This run uses the IHP SG13G2 PDK with a modified .lib file. The gates' delay, capacitance and power values were changed, so the results differ from those of the original IHP SG13G2. The other PDK files (.lef, .gds, wire RC) are unchanged.

<file path="config.mk">
export PLATFORM = ihp-sg13g2
export DESIGN_NAME = enemy_sprite_renderer
export DESIGN_NICKNAME = d
export VERILOG_FILES = /design/src/rtl/enemy_sprite_renderer.sv
export SDC_FILE = /design/constraint.sdc
export NUM_CORES = 1
export LEC_CHECK = 0
export BUFFER_PORTS_ARGS = -buffer_cell sg13g2_buf_4
export CAP_MARGIN = 20
export CORE_MARGIN = 20
export CORE_UTILIZATION = 55
export DETAILED_ROUTE_END_ITERATION = 10
export LIB_FILES = /design/modified/sg13g2_stdcell_typ_1p20V_25C.lib
export PLACE_DENSITY_LB_ADDON = 0.2
export SYNTH_ARGS = -nofsm -noshare
export SYNTH_HDL_FRONTEND = slang
export SYNTH_SLANG_ARGS = --single-unit
</file>
<file path="constraint.sdc">
create_clock -name clk -period 1.2 [get_ports clk]
set_input_delay 0.06 -clock clk [delete_from_list [all_inputs] [get_ports clk]]
set_output_delay 0.06 -clock clk [all_outputs]
set_load 0.02 [all_outputs]
</file>
<file path="src/rtl/enemy_sprite_renderer.sv">
// Enemy sprite renderer: erases the box at its last drawn position, then draws it at the
// newly latched position and colour, one pixel per clock, clipped to the visible screen.
module enemy_sprite_renderer #(
    parameter int unsigned SIZE      = 10,
    parameter int unsigned SCREEN_W  = 160,
    parameter int unsigned SCREEN_H  = 120,
    parameter logic [2:0]  BG_COLOUR = 3'b000
) (
    input  logic       clk,
    input  logic       reset,
    input  logic       start,
    input  logic       drawEn,
    input  logic [7:0] enemyX,
    input  logic [6:0] enemyY,
    input  logic [2:0] colourIn,
    output logic [7:0] vgaX,
    output logic [6:0] vgaY,
    output logic [2:0] vgaColour,
    output logic       plot,
    output logic       busy,
    output logic       done
);

    localparam int unsigned CW = (SIZE > 1) ? $clog2(SIZE) : 1;
    localparam logic [CW-1:0] LastIdx = CW'(SIZE - 1);

    typedef enum logic [1:0] {StIdle, StErase, StDraw, StDone} state_e;

    state_e        state_q, state_d;
    logic [CW-1:0] cx_q, cx_d, cy_q, cy_d;
    logic [7:0]    new_x_q, new_x_d, prev_x_q, prev_x_d;
    logic [6:0]    new_y_q, new_y_d, prev_y_q, prev_y_d;
    logic [2:0]    new_col_q, new_col_d;
    logic          new_draw_en_q, new_draw_en_d;
    logic          prev_valid_q, prev_valid_d;

    logic [7:0] base_x;
    logic [6:0] base_y;
    logic [8:0] sum_x;
    logic [7:0] sum_y;
    logic       active, in_bounds;

    always_ff @(posedge clk) begin
        if (reset) begin
            state_q       <= StIdle;
            cx_q          <= '0;
            cy_q          <= '0;
            new_x_q       <= '0;
            new_y_q       <= '0;
            new_col_q     <= '0;
            new_draw_en_q <= 1'b0;
            prev_x_q      <= '0;
            prev_y_q      <= '0;
            prev_valid_q  <= 1'b0;
        end else begin
            state_q       <= state_d;
            cx_q          <= cx_d;
            cy_q          <= cy_d;
            new_x_q       <= new_x_d;
            new_y_q       <= new_y_d;
            new_col_q     <= new_col_d;
            new_draw_en_q <= new_draw_en_d;
            prev_x_q      <= prev_x_d;
            prev_y_q      <= prev_y_d;
            prev_valid_q  <= prev_valid_d;
        end
    end

    always_comb begin
        state_d       = state_q;
        cx_d          = cx_q;
        cy_d          = cy_q;
        new_x_d       = new_x_q;
        new_y_d       = new_y_q;
        new_col_d     = new_col_q;
        new_draw_en_d = new_draw_en_q;
        prev_x_d      = prev_x_q;
        prev_y_d      = prev_y_q;
        prev_valid_d  = prev_valid_q;
        unique case (state_q)
            StIdle: begin
                if (start) begin
                    new_x_d       = enemyX;
                    new_y_d       = enemyY;
                    new_col_d     = colourIn;
                    new_draw_en_d = drawEn;
                    cx_d          = '0;
                    cy_d          = '0;
                    if (prev_valid_q) state_d = StErase;
                    else if (drawEn)  state_d = StDraw;
                    else              state_d = StDone;
                end
            end
            StErase, StDraw: begin
                // x scans fastest; every pixel takes a cycle even when clipped
                if (cx_q == LastIdx) begin
                    cx_d = '0;
                    if (cy_q == LastIdx) begin
                        cy_d    = '0;
                        state_d = (state_q == StErase && new_draw_en_q) ? StDraw : StDone;
                    end else begin
                        cy_d = cy_q + 1'b1;
                    end
                end else begin
                    cx_d = cx_q + 1'b1;
                end
            end
            StDone: begin
                if (new_draw_en_q) begin
                    prev_x_d     = new_x_q;
                    prev_y_d     = new_y_q;
                    prev_valid_d = 1'b1;
                end else begin
                    prev_valid_d = 1'b0;
                end
                state_d = StIdle;
            end
            default: state_d = StIdle;
        endcase
    end

    always_comb begin
        active    = (state_q == StErase) || (state_q == StDraw);
        base_x    = (state_q == StErase) ? prev_x_q : new_x_q;
        base_y    = (state_q == StErase) ? prev_y_q : new_y_q;
        sum_x     = {1'b0, base_x} + 9'(cx_q);
        sum_y     = {1'b0, base_y} + 8'(cy_q);
        in_bounds = (sum_x < 9'(SCREEN_W)) && (sum_y < 8'(SCREEN_H));
        vgaX      = active ? sum_x[7:0] : '0;
        vgaY      = active ? sum_y[6:0] : '0;
        vgaColour = (state_q == StDraw) ? new_col_q : BG_COLOUR;
        plot      = active && in_bounds;
        busy      = (state_q != StIdle);
        done      = (state_q == StDone);
    end

endmodule

</file>
<file path="ihp-sg13g2_excerpts/config.mk">
# Excerpt of ihp-sg13g2/config.mk
# The design's config.mk overrides what is set with ?=.
export DONT_USE_CELLS += \
sg13g2_lgcp_1 \
sg13g2_sighold \
sg13g2_slgcp_1 \
sg13g2_dfrbp_2
export CORE_MARGIN ?= 17.5
export PLACE_DENSITY ?= 0.65
export MIN_ROUTING_LAYER    ?= Metal2
export MAX_ROUTING_LAYER    ?= Metal5
</file>
<file path="ihp-sg13g2_excerpts/tech.lef">
# Excerpt of ihp-sg13g2/lef/sg13g2_tech.lef
LAYER Metal1
  TYPE ROUTING ;
  DIRECTION HORIZONTAL ;
  PITCH 0.42 ;
  WIDTH 0.16 ;
END Metal1
LAYER Metal2
  TYPE ROUTING ;
  DIRECTION VERTICAL ;
  PITCH 0.48 ;
  WIDTH 0.20 ;
END Metal2
LAYER Metal3
  TYPE ROUTING ;
  DIRECTION HORIZONTAL ;
  PITCH 0.42 ;
  WIDTH 0.20 ;
END Metal3
LAYER Metal4
  TYPE ROUTING ;
  DIRECTION VERTICAL ;
  PITCH 0.48 ;
  WIDTH 0.20 ;
END Metal4
LAYER Metal5
  TYPE ROUTING ;
  DIRECTION HORIZONTAL ;
  PITCH 0.42 ;
  WIDTH 0.20 ;
END Metal5
# Excerpt of ihp-sg13g2/lef/sg13g2_stdcell.lef
SITE CoreSite
  CLASS CORE ;
  SIZE 0.48 BY 3.78 ;
END CoreSite
</file>
<file path="ihp-sg13g2_excerpts/setRC.tcl">
# Excerpt of ihp-sg13g2/setRC.tcl
# Resistance in kohm and capacitance in pF, per um of wire. Final timing uses extracted values instead.
set_layer_rc -layer Metal2 -resistance 2.53519E-03 -capacitance 1.69121E-04
set_layer_rc -layer Metal3 -resistance 1.54329E-03 -capacitance 1.82832E-04
set_layer_rc -layer Metal4 -resistance 6.31424E-04 -capacitance 1.66454E-04
set_layer_rc -layer Metal5 -resistance 6.84051E-04 -capacitance 8.57431E-05
set_wire_rc -signal -resistance 2.07259E-03 -capacitance 1.73072E-04
set_wire_rc -clock -resistance 2.48603E-03 -capacitance 1.44812E-04
</file>
<file path="ihp-sg13g2_excerpts/modified/cells.lib">
/* Modified .lib (not the original IHP SG13G2 values) */
/* An excerpt, not the whole library; the values are the modified ones that the flow read. Cells:
   for some kinds of gate, the type with the most total area after synthesis of run 1. It also
   covers part of the worst setup path after synthesis of run 1. Some of that path's arcs have their
   delay table, with only the index points near the path's slews and loads. Of an arc's conditions,
   only those that set its delay on the path are kept. The other tables are samples, cut to their
   first index points. Other cells, attributes and tables are omitted. */
/* /design/modified/sg13g2_stdcell_typ_1p20V_25C.lib (modified) */
library (sg13g2_stdcell_typ_1p20V_25C) {
  delay_model : table_lookup;
  capacitive_load_unit (1,pf);
  leakage_power_unit : "1pW";
  time_unit : "1ns";
  voltage_unit : "1V";
  nom_voltage : 1.2;
  power_lut_template (POWER_7x7ds1) {
    variable_1 : input_transition_time;
    variable_2 : total_output_net_capacitance;
  }
  lu_table_template (TIMING_DELAY_7x7ds1) {
    variable_1 : input_net_transition;
    variable_2 : total_output_net_capacitance;
  }
  power_lut_template (passive_POWER_7x1ds1) {
    variable_1 : input_transition_time;
  }
  cell (sg13g2_a21o_1) {
    area : 12.7008;
    pin (X) {
      direction : "output";
      function : "((A1*A2)+B1)";
      max_capacitance : 0.3;
      timing () {
        related_pin : "B1";
        timing_sense : positive_unate;
        timing_type : combinational;
        when : "(A1 * !A2)";
        cell_fall (TIMING_DELAY_7x7ds1) {
          index_1 ("0.0186, 0.0966, 0.174, 0.3294");
          index_2 ("0.001, 0.0234");
          values ( \
            "0.0865346, 0.148563", \
            "0.117648, 0.180034", \
            "0.140312, 0.204156", \
            "0.173556, 0.239645" \
          );
        }
      }
    }
    pin (A1) {
      direction : "input";
      capacitance : 0.00290781;
    }
    pin (A2) {
      direction : "input";
      capacitance : 0.00300385;
    }
    pin (B1) {
      direction : "input";
      capacitance : 0.00281584;
    }
  }
  cell (sg13g2_a21oi_1) {
    area : 9.072;
    cell_leakage_power : 317.101;
    pin (Y) {
      direction : "output";
      function : "!((A1*A2)+B1)";
      max_capacitance : 0.3;
      internal_power () {
        related_pin : "B1";
        rise_power (POWER_7x7ds1) {
          index_1 ("0.0186, 0.0966, 0.174");
          index_2 ("0.001, 0.0234, 0.039");
          values ( \
            "0.00185202, 0.00222153, 0.00218744", \
            "0.00180293, 0.00201601, 0.00205567", \
            "0.0019301, 0.00195279, 0.00200193" \
          );
        }
      }
    }
    pin (A1) {
      direction : "input";
      capacitance : 0.00322489;
    }
    pin (A2) {
      direction : "input";
      capacitance : 0.00326295;
    }
    pin (B1) {
      direction : "input";
      capacitance : 0.00307977;
    }
  }
  cell (sg13g2_and2_1) {
    area : 9.072;
    cell_leakage_power : 327.512;
    pin (X) {
      direction : "output";
      function : "(A*B)";
      max_capacitance : 0.3;
      timing () {
        related_pin : "A";
        timing_sense : positive_unate;
        timing_type : combinational;
        cell_rise (TIMING_DELAY_7x7ds1) {
          index_1 ("0.0186, 0.0966");
          index_2 ("0.001, 0.0234, 0.039");
          values ( \
            "0.0464082, 0.0945574, 0.125149", \
            "0.068941, 0.117772, 0.14831" \
          );
        }
      }
    }
    pin (A) {
      direction : "input";
      capacitance : 0.00264426;
    }
    pin (B) {
      direction : "input";
      capacitance : 0.00263756;
    }
  }
  cell (sg13g2_buf_1) {
    area : 7.2576;
    cell_leakage_power : 154.444;
    pin (X) {
      direction : "output";
      function : "A";
      max_capacitance : 0.3;
    }
    pin (A) {
      direction : "input";
      capacitance : 0.00239919;
    }
  }
  cell (sg13g2_buf_8) {
    area : 23.5872;
    pin (X) {
      direction : "output";
      function : "A";
      max_capacitance : 2.4;
      timing () {
        related_pin : "A";
        timing_sense : positive_unate;
        timing_type : combinational;
        cell_fall (TIMING_DELAY_7x7ds1) {
          index_1 ("0.0186, 0.0966, 0.174");
          index_2 ("0.001, 0.1872, 0.312");
          values ( \
            "0.0384549, 0.0784362, 0.100224", \
            "0.0611208, 0.10184, 0.123665", \
            "0.0762116, 0.118251, 0.140085" \
          );
        }
      }
    }
    pin (A) {
      direction : "input";
      capacitance : 0.00907973;
    }
  }
  cell (sg13g2_dfrbpq_1) {
    area : 48.9888;
    cell_leakage_power : 1112.92;
    pin (Q) {
      direction : "output";
      function : "IQ";
      max_capacitance : 0.3;
      timing () {
        related_pin : "CLK";
        timing_sense : non_unate;
        timing_type : rising_edge;
        cell_fall (TIMING_DELAY_7x7ds1) {
          index_1 ("0.0186, 0.0966, 0.174");
          index_2 ("0.001, 0.0234");
          values ( \
            "0.112628, 0.152656", \
            "0.140083, 0.180203", \
            "0.158539, 0.198638" \
          );
        }
      }
    }
    pin (CLK) {
      direction : "input";
      capacitance : 0.00312974;
      internal_power () {
        rise_power (passive_POWER_7x1ds1) {
          index_1 ("0.0186, 0.0966");
          values ( \
            "0.0138085, 0.0133256" \
          );
        }
      }
    }
    pin (D) {
      direction : "input";
      capacitance : 0.00160417;
    }
    pin (RESET_B) {
      direction : "input";
      capacitance : 0.00574793;
    }
    ff (IQ,IQN) {
      clear : "RESET_B'";
      clocked_on : "CLK";
      next_state : "D";
    }
  }
  cell (sg13g2_inv_1) {
    area : 5.4432;
    cell_leakage_power : 180.819;
    pin (Y) {
      direction : "output";
      function : "!(A)";
      max_capacitance : 0.3;
      timing () {
        related_pin : "A";
        timing_sense : negative_unate;
        timing_type : combinational;
        cell_rise (TIMING_DELAY_7x7ds1) {
          index_1 ("0.0186, 0.0966, 0.174");
          index_2 ("0.001, 0.0234");
          values ( \
            "0.0152179, 0.0628237", \
            "0.0294767, 0.0942605", \
            "0.0365999, 0.119162" \
          );
        }
      }
    }
    pin (A) {
      direction : "input";
      capacitance : 0.00341227;
    }
  }
  cell (sg13g2_mux2_1) {
    area : 18.144;
    cell_leakage_power : 394.142;
    pin (X) {
      direction : "output";
      function : "(!S*A0)+(S*A1)";
      max_capacitance : 0.3;
    }
    pin (A0) {
      direction : "input";
      capacitance : 0.0025303;
    }
    pin (A1) {
      direction : "input";
      capacitance : 0.002625;
    }
    pin (S) {
      direction : "input";
      capacitance : 0.00459578;
    }
  }
  cell (sg13g2_mux2_2) {
    area : 19.9584;
    pin (X) {
      direction : "output";
      function : "(!S*A0)+(S*A1)";
      max_capacitance : 0.6;
      timing () {
        related_pin : "S";
        timing_sense : negative_unate;
        timing_type : combinational;
        when : "(A0 * !A1)";
        cell_rise (TIMING_DELAY_7x7ds1) {
          index_1 ("0.0186, 0.0966, 0.174");
          index_2 ("0.001, 0.0468");
          values ( \
            "0.0867646, 0.139594", \
            "0.109503, 0.162375", \
            "0.123736, 0.176543" \
          );
        }
      }
    }
    pin (A0) {
      direction : "input";
      capacitance : 0.00252259;
    }
    pin (A1) {
      direction : "input";
      capacitance : 0.0026165;
    }
    pin (S) {
      direction : "input";
      capacitance : 0.00458838;
    }
  }
  cell (sg13g2_nand2_1) {
    area : 7.2576;
    cell_leakage_power : 240.487;
    pin (Y) {
      direction : "output";
      function : "!(A*B)";
      max_capacitance : 0.3;
      internal_power () {
        related_pin : "B";
        rise_power (POWER_7x7ds1) {
          index_1 ("0.0186, 0.0966");
          index_2 ("0.001, 0.0234, 0.039");
          values ( \
            "0.00168797, 0.00181564, 0.00179428", \
            "0.00155596, 0.00169785, 0.00170234" \
          );
        }
      }
    }
    pin (A) {
      direction : "input";
      capacitance : 0.00354969;
    }
    pin (B) {
      direction : "input";
      capacitance : 0.00366309;
    }
  }
  cell (sg13g2_nand2b_2) {
    area : 14.5152;
    pin (Y) {
      direction : "output";
      function : "!(!A_N*B)";
      max_capacitance : 0.6;
      timing () {
        related_pin : "A_N";
        timing_sense : positive_unate;
        timing_type : combinational;
        cell_fall (TIMING_DELAY_7x7ds1) {
          index_1 ("0.0186, 0.0966, 0.174");
          index_2 ("0.001, 0.0468");
          values ( \
            "0.0581074, 0.129881", \
            "0.084447, 0.156375", \
            "0.102492, 0.175306" \
          );
        }
      }
    }
    pin (A_N) {
      direction : "input";
      capacitance : 0.00270561;
    }
    pin (B) {
      direction : "input";
      capacitance : 0.00690726;
    }
  }
  cell (sg13g2_nand4_1) {
    area : 10.8864;
    pin (Y) {
      direction : "output";
      function : "!(A*B*C*D)";
      max_capacitance : 0.3;
      timing () {
        related_pin : "B";
        timing_sense : negative_unate;
        timing_type : combinational;
        cell_fall (TIMING_DELAY_7x7ds1) {
          index_1 ("0.174, 0.3294, 0.6408");
          index_2 ("0.001, 0.0234, 0.039");
          values ( \
            "0.0797198, 0.215001, 0.300449", \
            "0.0980959, 0.253111, 0.342126", \
            "0.123959, 0.316359, 0.415853" \
          );
        }
      }
    }
    pin (A) {
      direction : "input";
      capacitance : 0.00353137;
    }
    pin (B) {
      direction : "input";
      capacitance : 0.00370272;
    }
    pin (C) {
      direction : "input";
      capacitance : 0.00372576;
    }
    pin (D) {
      direction : "input";
      capacitance : 0.00368919;
    }
  }
  cell (sg13g2_nor2_1) {
    area : 7.2576;
    cell_leakage_power : 174.969;
    pin (Y) {
      direction : "output";
      function : "!(A+B)";
      max_capacitance : 0.3;
      timing () {
        related_pin : "A";
        timing_sense : negative_unate;
        timing_type : combinational;
        cell_rise (TIMING_DELAY_7x7ds1) {
          index_1 ("0.0186, 0.0966");
          index_2 ("0.001, 0.0234, 0.039");
          values ( \
            "0.0239103, 0.0985627, 0.149737", \
            "0.037398, 0.116303, 0.167649" \
          );
        }
      }
    }
    pin (A) {
      direction : "input";
      capacitance : 0.00322312;
    }
    pin (B) {
      direction : "input";
      capacitance : 0.0030942;
    }
  }
  cell (sg13g2_o21ai_1) {
    area : 9.072;
    cell_leakage_power : 168.431;
    pin (Y) {
      direction : "output";
      function : "!((A1+A2)*B1)";
      max_capacitance : 0.3;
      timing () {
        related_pin : "A1";
        timing_sense : negative_unate;
        timing_type : combinational;
        cell_rise (TIMING_DELAY_7x7ds1) {
          index_1 ("0.0186, 0.0966, 0.174");
          index_2 ("0.001, 0.0234, 0.039");
          values ( \
            "0.0367628, 0.122995, 0.182041", \
            "0.0524416, 0.140818, 0.20002", \
            "0.0626362, 0.156071, 0.215489" \
          );
        }
      }
    }
    pin (A1) {
      direction : "input";
      capacitance : 0.00340527;
    }
    pin (A2) {
      direction : "input";
      capacitance : 0.00337401;
    }
    pin (B1) {
      direction : "input";
      capacitance : 0.00324173;
    }
  }
  cell (sg13g2_or3_1) {
    area : 12.7008;
    cell_leakage_power : 296.273;
    pin (X) {
      direction : "output";
      function : "(A+B+C)";
      max_capacitance : 0.3;
      timing () {
        related_pin : "A";
        timing_sense : positive_unate;
        timing_type : combinational;
        cell_rise (TIMING_DELAY_7x7ds1) {
          index_1 ("0.0186, 0.0966");
          index_2 ("0.001, 0.0234");
          values ( \
            "0.035506, 0.0727084", \
            "0.0579931, 0.0954124" \
          );
        }
      }
    }
    pin (A) {
      direction : "input";
      capacitance : 0.00238669;
    }
    pin (B) {
      direction : "input";
      capacitance : 0.00232542;
    }
    pin (C) {
      direction : "input";
      capacitance : 0.00221083;
    }
  }
  cell (sg13g2_tiehi) {
    area : 7.2576;
    cell_leakage_power : 91.7444;
    pin (L_HI) {
      direction : "output";
      function : "1";
    }
  }
  cell (sg13g2_xnor2_1) {
    area : 14.5152;
    cell_leakage_power : 366.162;
    pin (Y) {
      direction : "output";
      function : "!(A^B)";
      max_capacitance : 0.3;
      timing () {
        related_pin : "A";
        timing_sense : non_unate;
        timing_type : combinational;
        cell_rise (TIMING_DELAY_7x7ds1) {
          index_1 ("0.0186, 0.0966");
          index_2 ("0.001, 0.0234");
          values ( \
            "0.0342695, 0.117441", \
            "0.0516208, 0.137707" \
          );
        }
      }
    }
    pin (A) {
      direction : "input";
      capacitance : 0.00708346;
    }
    pin (B) {
      direction : "input";
      capacitance : 0.00641127;
    }
  }
}
</file>
Results with the modified .lib:
# [Cells and area after synthesis of run 1, for the excerpt's cell types]
[synth_cell_usage] cell="dfrbpq_1" count=45 total_area_um2=2204.5
[synth_cell_usage] cell="nand2_1" count=88 total_area_um2=638.7
[synth_cell_usage] cell="a21oi_1" count=47 total_area_um2=426.4
[synth_cell_usage] cell="mux2_1" count=15 total_area_um2=272.2
[synth_cell_usage] cell="xnor2_1" count=15 total_area_um2=217.7
[synth_cell_usage] cell="nor2_1" count=29 total_area_um2=210.5
[synth_cell_usage] cell="o21ai_1" count=22 total_area_um2=199.6
[synth_cell_usage] cell="and2_1" count=16 total_area_um2=145.2
[synth_cell_usage] cell="buf_1" count=17 total_area_um2=123.4
[synth_cell_usage] cell="a21o_1" count=6 total_area_um2=76.2
[synth_cell_usage] cell="inv_1" count=13 total_area_um2=70.8
[synth_cell_usage] cell="or3_1" count=3 total_area_um2=38.1
[synth_cell_usage] cell="nand4_1" count=3 total_area_um2=32.7
[synth_cell_usage] cell="buf_8" count=1 total_area_um2=23.6
[synth_cell_usage] cell="mux2_2" count=1 total_area_um2=20.0
[synth_cell_usage] cell="nand2b_2" count=1 total_area_um2=14.5
[synth_cell_usage] cell="tiehi" count=1 total_area_um2=7.3
[synth_cell_usage] cell="other types (12)" count=44 total_area_um2=484.3
[synth_cell_usage] cell="total" count=367 total_area_um2=5205.4

# [Slew, load and delay along the worst setup path after synthesis of run 1]
# OpenSTA, ideal clock, no wires.
[synth_launch] path_kind="register -> output" launch_clk_at_ns=0.0000
[synth_arcs] cell="dfrbpq_1" pins="CLK -> Q" edge_in_out="rise -> fall" in_slew_ns=0.0000 fanout=6 load_pF=0.0178 arc_delay_ns=0.1362
[synth_arcs] cell="nand2b_2" pins="A_N -> Y" edge_in_out="fall -> fall" in_slew_ns=0.0458 fanout=2 load_pF=0.0135 arc_delay_ns=0.0869
[synth_arcs] cell="buf_8" pins="A -> X" edge_in_out="fall -> fall" in_slew_ns=0.0382 fanout=10 load_pF=0.0414 arc_delay_ns=0.0528
[synth_arcs] cell="mux2_2" pins="S -> X" edge_in_out="fall -> rise" in_slew_ns=0.0192 fanout=4 load_pF=0.0114 arc_delay_ns=0.0990
[synth_arcs] cell="a22oi_1" pins="B1 -> Y" edge_in_out="rise -> fall" in_slew_ns=0.0308 fanout=2 load_pF=0.0067 arc_delay_ns=0.0647
[synth_arcs] cell="a221oi_1" pins="B2 -> Y" edge_in_out="fall -> rise" in_slew_ns=0.0702 fanout=4 load_pF=0.0145 arc_delay_ns=0.2378
[synth_arcs] cell="nand4_1" pins="B -> Y" edge_in_out="rise -> fall" in_slew_ns=0.2388 fanout=5 load_pF=0.0146 arc_delay_ns=0.1748
[synth_arcs] cell="a21o_1" pins="B1 -> X" edge_in_out="fall -> fall" in_slew_ns=0.1468 fanout=1 load_pF=0.0035 arc_delay_ns=0.1395
[synth_arcs] cell="nand2_1" pins="B -> Y" edge_in_out="fall -> rise" in_slew_ns=0.0303 fanout=1 load_pF=0.0200 arc_delay_ns=0.0598
[synth_capture] t_arrival_ns=1.0514 t_required_ns=1.1400 slack_ns=0.0886

Results with the modified .lib:
==> impl_metrics.json, run 1 <==
{
  "setup_viol": 0,
  "wl_per_cell_um": 20.82,
  "wl_metal3_um": 4349,
  "slew_violations": 0,
  "htreeDepth": 3,
  "crit_chain": "nand2b_2 -> mux2_1 -> a22oi_1 -> a221oi_1 -> buf_2 -> buf_1 -> nand3_1 -> xor2_1 -> nor2_1 -> buf_4",
  "hold_ws_ps": 29.60,
  "fanout_violations": 0,
  "rows": 25,
  "p_leak_nw": 345.6,
  "drtIter0Drc": 172,
  "dp_slack_ps": 31.32,
  "min_period_ps": 1158,
  "path_class": "flop to output port",
  "slew-limit-headroom_pct": 91.86,
  "mostFrequentLayoutCells": "88 x nand2_1, 52 x buf_4, 46 x a21oi_1",
  "die_h_um": 137.3,
  "cts.clk_slew.worst_paths_ps": 30,
  "ios": 43,
  "synth-seq-cells": 45,
  "yosys_warnings": 1,
  "synthFlopType": "dfrbpq_1",
  "cpMaxStageDelayCell": "a221oi_1",
  "cts_buffer_depth": 2,
  "grt_usage_pct": 7.552,
  "dieWidth_um": 137.3,
  "critPathBufInv": 3,
  "fin_util_pct": 70.55,
  "core-area_um2": 9163,
  "final_common_cell": "nand2_1",
  "cp.required_ps": 1140,
  "nWellTaps": 0,
  "worst_slack_ps": 41.83,
  "io_buffers": 42,
  "drv_cap": 0,
  "fin_crit_sh_pct": 96.51,
  "synth_cells": 367,
  "final_area_um2": 6465,
  "drc_errors": 0,
  "cp_slowest_stage_delay_ps": 160,
  "critical_path.max_fanout": 3,
  "hold_viol": 0,
  "syn_avg_cell_area_um2": 14.18,
  "cts_buffers": 9,
  "ys_seq_area_share_pct": 42.35,
  "vias": 2714,
  "drive_above_1_share_pct": 13.73,
  "syn_to_final_growth_pct": 24.19,
  "routed_wl_um": 10160,
  "outcome": "complete, no violations",
  "start_kind": "flop",
  "finClkSkew_ps": 2.385,
  "dieArea_um2": 18850,
  "timing.fmax_mhz": 863.4,
  "wl_metal2_um": 5227,
  "root_buffer": "buf_4",
  "hold_buffers": 0,
  "end_kind": "output port",
  "clock_latency_ps": 130,
  "yosysUniqueCellTypes": 29,
  "cts_tree": "done",
  "synth_area_um2": 5206,
  "hpwlAfterDp_um": 8077,
  "grt_antenna_before_repair": 0,
  "diodes": 0,
  "rsz0062_at_grt": "yes",
  "tightest_slew_ps": 204.1,
  "worstHoldPathType": "input port to flop",
  "path_delay_family": "compound AO/OA/AOI/OAI gates",
  "grt_start_max_net_pins": 9,
  "powerDensity_nw_per_um2": 585.2,
  "detail-route-antenna-nets": 0,
  "viasPerCell": 5.561,
  "grt_pass1_vias": 2612,
  "clock_sinks": 45,
  "first_pass_iters": 4,
  "placed_area_um2": 6227,
  "nets": 509,
  "wl_metal4_um": 558,
  "cp.arrival_ps": 1100,
  "start_util_pct": 56.81,
  "grt_first_pass_wirelength_um": 16360,
  "gp_congestion": 0.4962,
  "finalPower_w": 0.003783,
  "grt_overflow": 0,
  "ir_drop_mv": 10.67
}
-- power by group --
part	total, W	switching [W]	internal, W
clock	0.000655	0.000362	0.000293
combinational	0.000460	0.000269	0.000191
sequential	0.00267	0.0000389	0.00263
total	0.00378	0.000669	0.00311
-- metal layers --
| metal | up-vias | GRT usage [%] | part of all wire (%) |
|---|---|---|---|
| Metal1 | 1455 | - | - |
| Metal2 | 1174 | 20.05 | 51 |
| Metal3 | 83 | 11.28 | 43 |
| Metal4 | 2 | 0 | 5.5 |
| Metal5 | - | 0 | 0.24 |
-- final timing paths --
kind	startpoint	end	slack, ps	depth (start not counted)
worst max register to register	cx_q[0]	cy_q[3]	110	8
worst max-delay path	state_q[1]	vgaX[5]	40	10
worst min-delay path	reset	new_x_q[7]	30	2
worst min register to register	prev_x_q[3]	prev_x_q[3]	230	2
-- timing repair --
item / CTS / global route
pin swaps: 3 / 7
gates resized for setup: 2 / 7
setup buffers: 3 / 6
setup endpoints to repair: 6 / 8
-- worst register-to-register path: cells and delay by family, from the launching register on --
family,cells,stage delay (ps)
compound gates,4,400
simple gates,2,270
flops,1,200
buf+inv,2,130
-- through the flow --
step | cells | TNS [ps]
after floorplan | 411 | 0
after global placement | 467 | 0
after detailed placement | 467 | 0
after CTS | 482 | 0
after global routing | 488 | -214.5
final | 488 | 0
-- area by class of cell --
| type | instances | area [um^2] |
|---|---|---|
| inverter | 13 | 70.76 |
| clock buffer | 9 | 130.6 |
| sequential | 45 | 2206 |
| multi-input combinational | 288 | 2771 |
| timing repair buffer | 85 | 943.5 |
| clock inverter | 3 | 16.33 |
| fill | 468 | 2698 |
| tie | 45 | 326.6 |
-- state kept, by name (all words and copies together) (netlist names) --
name and flops:
cx_q 4, cy_q 4, new_col_q 3, new_draw_en_q 1, new_x_q 8, new_y_q 7, prev_valid_q 1, prev_x_q 8
prev_y_q 7, state_q 2
-- cell families after synthesis --
logic type / share of synthesized area, %
muxes: 5.612
DFF: 42.35
other: 0.1394
and+or+nand+nor: 26.00
AOI/OAI and AO/OA: 15.51
buffers and inverters: 4.531
xor gates and xnor gates: 5.856
-- synth_stat cells (3+ instances only) --
master,count,area (um^2)
a21oi_1,47,426.4
a22oi_1,3,32.55
a221oi_1,5,72.58
nand3_1,7,63.50
dfrbpq_1,45,2204
nand2_1,88,638.7
or3_1,3,38.10
xor2_1,6,87.09
nor2b_1,4,36.29
nand4_1,3,32.66
inv_1,13,70.76
nor2_1,29,210.5
a21o_1,6,76.20
nand2b_1,3,27.22
buf_1,17,123.4
and2_1,16,145.2
o21ai_1,22,199.6
mux2_1,15,272.2
xnor2_1,15,217.7
nor3_1,8,72.58
No activity file was read; power rests on OpenSTA's default activity.
==> inputs of run 2 (changes only) <==
- MAX_ROUTING_LAYER: not set -> Metal4
Results with the modified .lib:
==> impl_metrics.json, run 2 (synthesis results as in run 1) <==
{
  "cp_slowest_stage_delay_ps": 180,
  "root_buffer": "buf_4",
  "dieArea_um2": 18850,
  "end_kind": "output port",
  "top_usage_layer": "Metal2",
  "first_pass_iters": 4,
  "drc_errors": 0,
  "setup_viol": 0,
  "cts.clk_slew.worst_paths_ps": 30,
  "die_h_um": 137.3,
  "use_metal2_pct": 20.17,
  "wl_metal2_um": 5528,
  "dp_slack_ps": 31.32,
  "hold_buffers": 0,
  "cpMaxStageDelayCell": "a221oi_1",
  "fin_util_pct": 70.55,
  "cts_buffer_depth": 2,
  "rsz0062_at_grt": "yes",
  "clock_sinks": 45,
  "p_leak_nw": 345.6,
  "critPathBufInv": 3,
  "grt_util_metal4_pct": 0,
  "drv_cap": 0,
  "finClkSkew_ps": 2.903,
  "htreeDepth": 3,
  "core-area_um2": 9163,
  "io_buffers": 42,
  "wl_per_cell_um": 20.96,
  "ios": 43,
  "syn_to_final_growth_pct": 24.19,
  "grt_antenna_before_repair": 0,
  "wl_metal4_um": 304,
  "path_delay_family": "compound AO/OA/AOI/OAI gates",
  "dieWidth_um": 137.3,
  "min_period_ps": 1187,
  "nets": 509,
  "rows": 25,
  "critical_path.max_fanout": 3,
  "diodes": 0,
  "drive_above_1_share_pct": 13.73,
  "use_metal3_pct": 11.24,
  "hpwlAfterDp_um": 8077,
  "drtIter0Drc": 162,
  "fin_crit_sh_pct": 98.90,
  "cts_tree": "done",
  "finalSetupTns_ps": 0,
  "start_kind": "flop",
  "grt_first_pass_wirelength_um": 16370,
  "nWellTaps": 0,
  "slew_violations": 0,
  "final_area_um2": 6465,
  "grt_overflow": 0,
  "clock_latency_ps": 140,
  "grt_pass1_vias": 2628,
  "reg_top3": "new_x_q (8), prev_x_q (8)",
  "detail-route-antenna-nets": 0,
  "routed_wl_um": 10230,
  "grt_usage_pct": 10.55,
  "worst_slack_ps": 13.15,
  "mostFrequentLayoutCells": "88 x nand2_1, 52 x buf_4, 46 x a21oi_1",
  "timing.fmax_mhz": 842.6,
  "path_class": "flop to output port",
  "cp.required_ps": 1140,
  "cts_buffers": 9,
  "final_common_cell": "nand2_1",
  "vias": 2709,
  "gp_congestion": 0.6120,
  "grt_start_max_net_pins": 9,
  "crit_chain": "nand2b_2 -> mux2_1 -> a22oi_1 -> a221oi_1 -> buf_2 -> buf_1 -> nand3_1 -> xor2_1 -> nor2_1 -> buf_4",
  "ir_drop_mv": 10.66,
  "wl_metal3_um": 4395,
  "cp.arrival_ps": 1130,
  "tightest_slew_ps": 206.4,
  "hold_viol": 0,
  "slew-limit-headroom_pct": 91.77,
  "viasPerCell": 5.551,
  "powerDensity_nw_per_um2": 587.3,
  "fanout_violations": 0,
  "outcome": "complete, no violations",
  "start_util_pct": 56.81,
  "placed_area_um2": 6227,
  "worstHoldPathType": "input port to flop"
}
==> run 2: cell counts in the layout (fill, tap and decap cells not counted) <==
No cell type changed its count.
==> run 2: timing repair <==
| action | in CTS | in global routing |
|---|---|---|
| endpoints found under the setup margin | 6 | 8 |
| resized for setup | 2 | 7 |
| pin swaps | 3 | 7 |
| setup buffers | 3 | 6 |
==> run 2: cell type report <==
class                   count  area, um^2
multi-input cells         288        2771
fillers                   468        2698
flip-flops and latches     45        2206
repair buffers             85       943.5
tie cells                  45       326.6
clock buffers               9       130.6
inverters                  13       70.76
clock inverters             3       16.33
==> run 2: path summary, 6_finish.rpt <==
path,to,slack [ps],cells past startpoint,startpoint
setup / recovery,vgaX[5],10,10,state_q[1]
hold / removal,new_x_q[7],30,2,reset
setup reg to reg,cy_q[3],100,8,cx_q[0]
hold reg to reg,prev_x_q[4],230,2,prev_x_q[4]
==> run 2: per-layer routing <==
layer	part of all wire [%]	vias up
Metal1	-	1455
Metal2	54	1188
Metal3	43	66
Metal4	3.0	0
Metal5	0	-
==> run 2: worst register-to-register path: cells and delay by family, from the launching register on <==
family | cells | stage delay [ps]
AOI/OAI and AO/OA | 4 | 400
buffers and inverters | 2 | 130
DFF | 1 | 200
and+or+nand+nor | 2 | 270
==> run 2: metrics by stage <==
step | instances | total power, W | hold slack (ps)
global route | 488 | 0.003916 | 17.56
CTS | 482 | 0.003802 | 21.20
finish | 488 | 0.003797 | 26.12
global placement | 467 | 0.003124 | 164.0
floorplan | 411 | 0.002962 | 143.2
detailed placement | 467 | 0.003138 | 165.1
==> run 2: power breakdown <==
group,switching [W],internal [W]
clock network,0.000373,0.000294
registers,0.0000388,0.00263
logic,0.000271,0.000191
==> inputs of run 3 (changes only) <==
- ABC_AREA: not set -> 1
- CORE_ASPECT_RATIO: not set -> 0.7
Results with the modified .lib:
==> impl_metrics.json, run 3 <==
{
  "outcome": "complete, no violations",
  "worstHoldPathType": "input port to flop",
  "cts_buffers": 9,
  "core-area_um2": 7929,
  "drc_errors": 0,
  "fin_util_pct": 74.76,
  "rsz0062_at_grt": "yes",
  "drive_above_1_share_pct": 17.54,
  "grt_pass1_vias": 2531,
  "routed_wl_um": 9088,
  "wl_per_cell_um": 19.93,
  "synth-seq-cells": 45,
  "synthMuxAreaShare_pct": 0,
  "cp.arrival_ps": 1080,
  "io_buffers": 42,
  "min_period_ps": 1139,
  "synth_top_area_share_pct": 46.48,
  "ir_drop_mv": 8.592,
  "synthXorXnorAreaFrac_pct": 1.836,
  "seq_area_um2": 2208,
  "rows": 19,
  "clock_sinks": 45,
  "viasPerCell": 5.349,
  "p_switching_w": 0.002114,
  "multi_input_area_um2": 2116,
  "gp_congestion": 0.6583,
  "grt_usage_pct": 9.752,
  "comb_power_share_pct": 38.9,
  "switching_share_pct": 32.48,
  "synthFlopType": "dfrbpq_1",
  "mostFrequentLayoutCells": "57 x o21ai_1, 51 x buf_4, 50 x inv_1",
  "die_h_um": 117.7,
  "intPower_w": 0.004394,
  "synth_area_um2": 4743,
  "timing.fmax_mhz": 877.9,
  "grt_start_max_net_pins": 9,
  "yosysUniqueCellTypes": 26,
  "nFillCells": 365,
  "slew_violations": 0,
  "yosysMostFrequentCell": "o21ai_1",
  "dp.cells": 435,
  "grt_overflow": 0,
  "slew-limit-headroom_pct": 92.19,
  "start_kind": "flop",
  "dieWidth_um": 151.0,
  "nets": 477,
  "hpwlAfterDp_um": 7414,
  "syn_avg_cell_area_um2": 13.91,
  "root_buffer": "buf_4",
  "end_kind": "output port",
  "grt_antenna_before_repair": 0,
  "htreeDepth": 3,
  "start_util_pct": 59.82,
  "finalSetupTns_ps": 0,
  "finClkSkew_ps": 6.216,
  "synth_comb_area_leader": "simple AND/OR/NAND/NOR gates",
  "pwr-share-seq_pct": 51.3,
  "dieArea_um2": 17770,
  "fin_cells": 456,
  "reg_top3": "new_x_q (8), prev_x_q (8)",
  "reg2reg_depth": 14,
  "cts_tree": "done",
  "vias": 2439,
  "ys_seq_area_share_pct": 46.48,
  "drtIter0Drc": 95,
  "hold_depth": 2,
  "ys_top_cells_by_area": "dfrbpq_1 46%, o21ai_1 11%, a21oi_1 8.4%, nor2_1 6.7%, inv_1 5.4%",
  "synth_cells": 341,
  "drv_cap": 0,
  "tightest_slew_ps": 195.8,
  "wl_metal4_um": 107,
  "yosysTopAreaCell": "dfrbpq_1",
  "nWellTaps": 0,
  "clkPwrFrac_pct": 9.9,
  "diodes": 0,
  "powerDensity_nw_per_um2": 1098,
  "wl_metal2_um": 4545,
  "detail-route-antenna-nets": 0,
  "hold_viol": 0,
  "fanout_violations": 0,
  "cp.required_ps": 1140,
  "clock_latency_ps": 140,
  "ios": 43,
  "cts.clk_slew.worst_paths_ps": 30,
  "grt_first_pass_wirelength_um": 14410,
  "synth_common_cells": "57 x o21ai_1, 47 x inv_1, 45 x dfrbpq_1",
  "final_common_cell": "o21ai_1",
  "yosys_warnings": 1,
  "hold_ws_ps": 20.82,
  "synthSimpleGateAreaFrac_pct": 22.26,
  "first_pass_iters": 4,
  "synth_compound_area_share_pct": 19.89,
  "path_class": "flop to output port",
  "p_leak_nw": 276.9,
  "fin_crit_sh_pct": 94.93,
  "wl_metal3_um": 4435,
  "critical_path.max_fanout": 6,
  "setup_viol": 0,
  "finalPower_w": 0.006508,
  "cts_buffer_depth": 2,
  "syn_to_final_growth_pct": 24.98
}
==> run 3: power by group through the flow <==
stage / Clock, W / Sequential [W] / Combinational, W
after floorplan: 0 / 0.00330 / 0.00171
after global placement: 0 / 0.00334 / 0.00237
after detailed placement: 0 / 0.00335 / 0.00244
after CTS: 0.000655 / 0.00333 / 0.00245
after global routing: 0.000696 / 0.00336 / 0.00281
final: 0.000641 / 0.00334 / 0.00253
==> run 3: path summary, 6_finish.rpt <==
path | startpoint | end | slack [ps]
worst max-delay path | state_q[0] | plot | 60
worst min-delay path | reset | prev_valid_q | 20
worst max register to register | state_q[0] | new_y_q[2] | 150
worst min register to register | cy_q[3] | cy_q[3] | 220
==> run 3: kinds of logic (layout without fill, tap and decap cells) <==
family | after synthesis | in the layout
other | 1 | 45
xor gates and xnor gates | 6 | 6
buffers and inverters | 64 | 135
and+or+nand+nor | 122 | 122
DFF | 45 | 45
AOI/OAI and AO/OA | 103 | 103
==> run 3: metal layers <==
layer	global-route usage [%]	share of wire, %
Metal2	15.59	50
Metal3	12.87	49
Metal4	0	1.2
Metal5	-	0
==> run 3: worst max-delay path, stage by stage, from the launching register on <==
cell	delay [ps]
dfrbpq_2	170
inv_8	30
nor2_2	50
buf_1	60
nor2_1	20
nor2_2	40
nor2_2	20
o21ai_1	70
inv_1	40
nor2b_2	40
nor2b_2	20
nor2b_2	40
o21ai_1	90
nor3_2	80
nor2_1	30
nor2_2	40
nor2_2	20
nor2_2	30
buf_4	60
==> run 3: what timing repair did <==
action / in CTS / in global routing
endpoints found under the setup margin: 2 / 6
gates resized for setup: 2 / 8
setup buffers: 0 / 9
hold buffers: 0 / 0
pin swaps: 0 / 6
==> run 3: cell type report <==
class,instances,area share (%)
sequential,45,37.25
multi-input combinational,231,35.69
timing repair buffer,74,14.33
tie,45,5.510
inverter,49,4.744
clock buffer,9,2.204
clock inverter,3,0.2755
==> run 3: metrics by stage <==
step	worst slack [ps]	instance area, um^2
final	60.86	5928
after global routing	-41.24	5928
after CTS	23.50	5828
after detailed placement	100.2	5677
after global placement	165.4	5677
after floorplan	298.0	5062
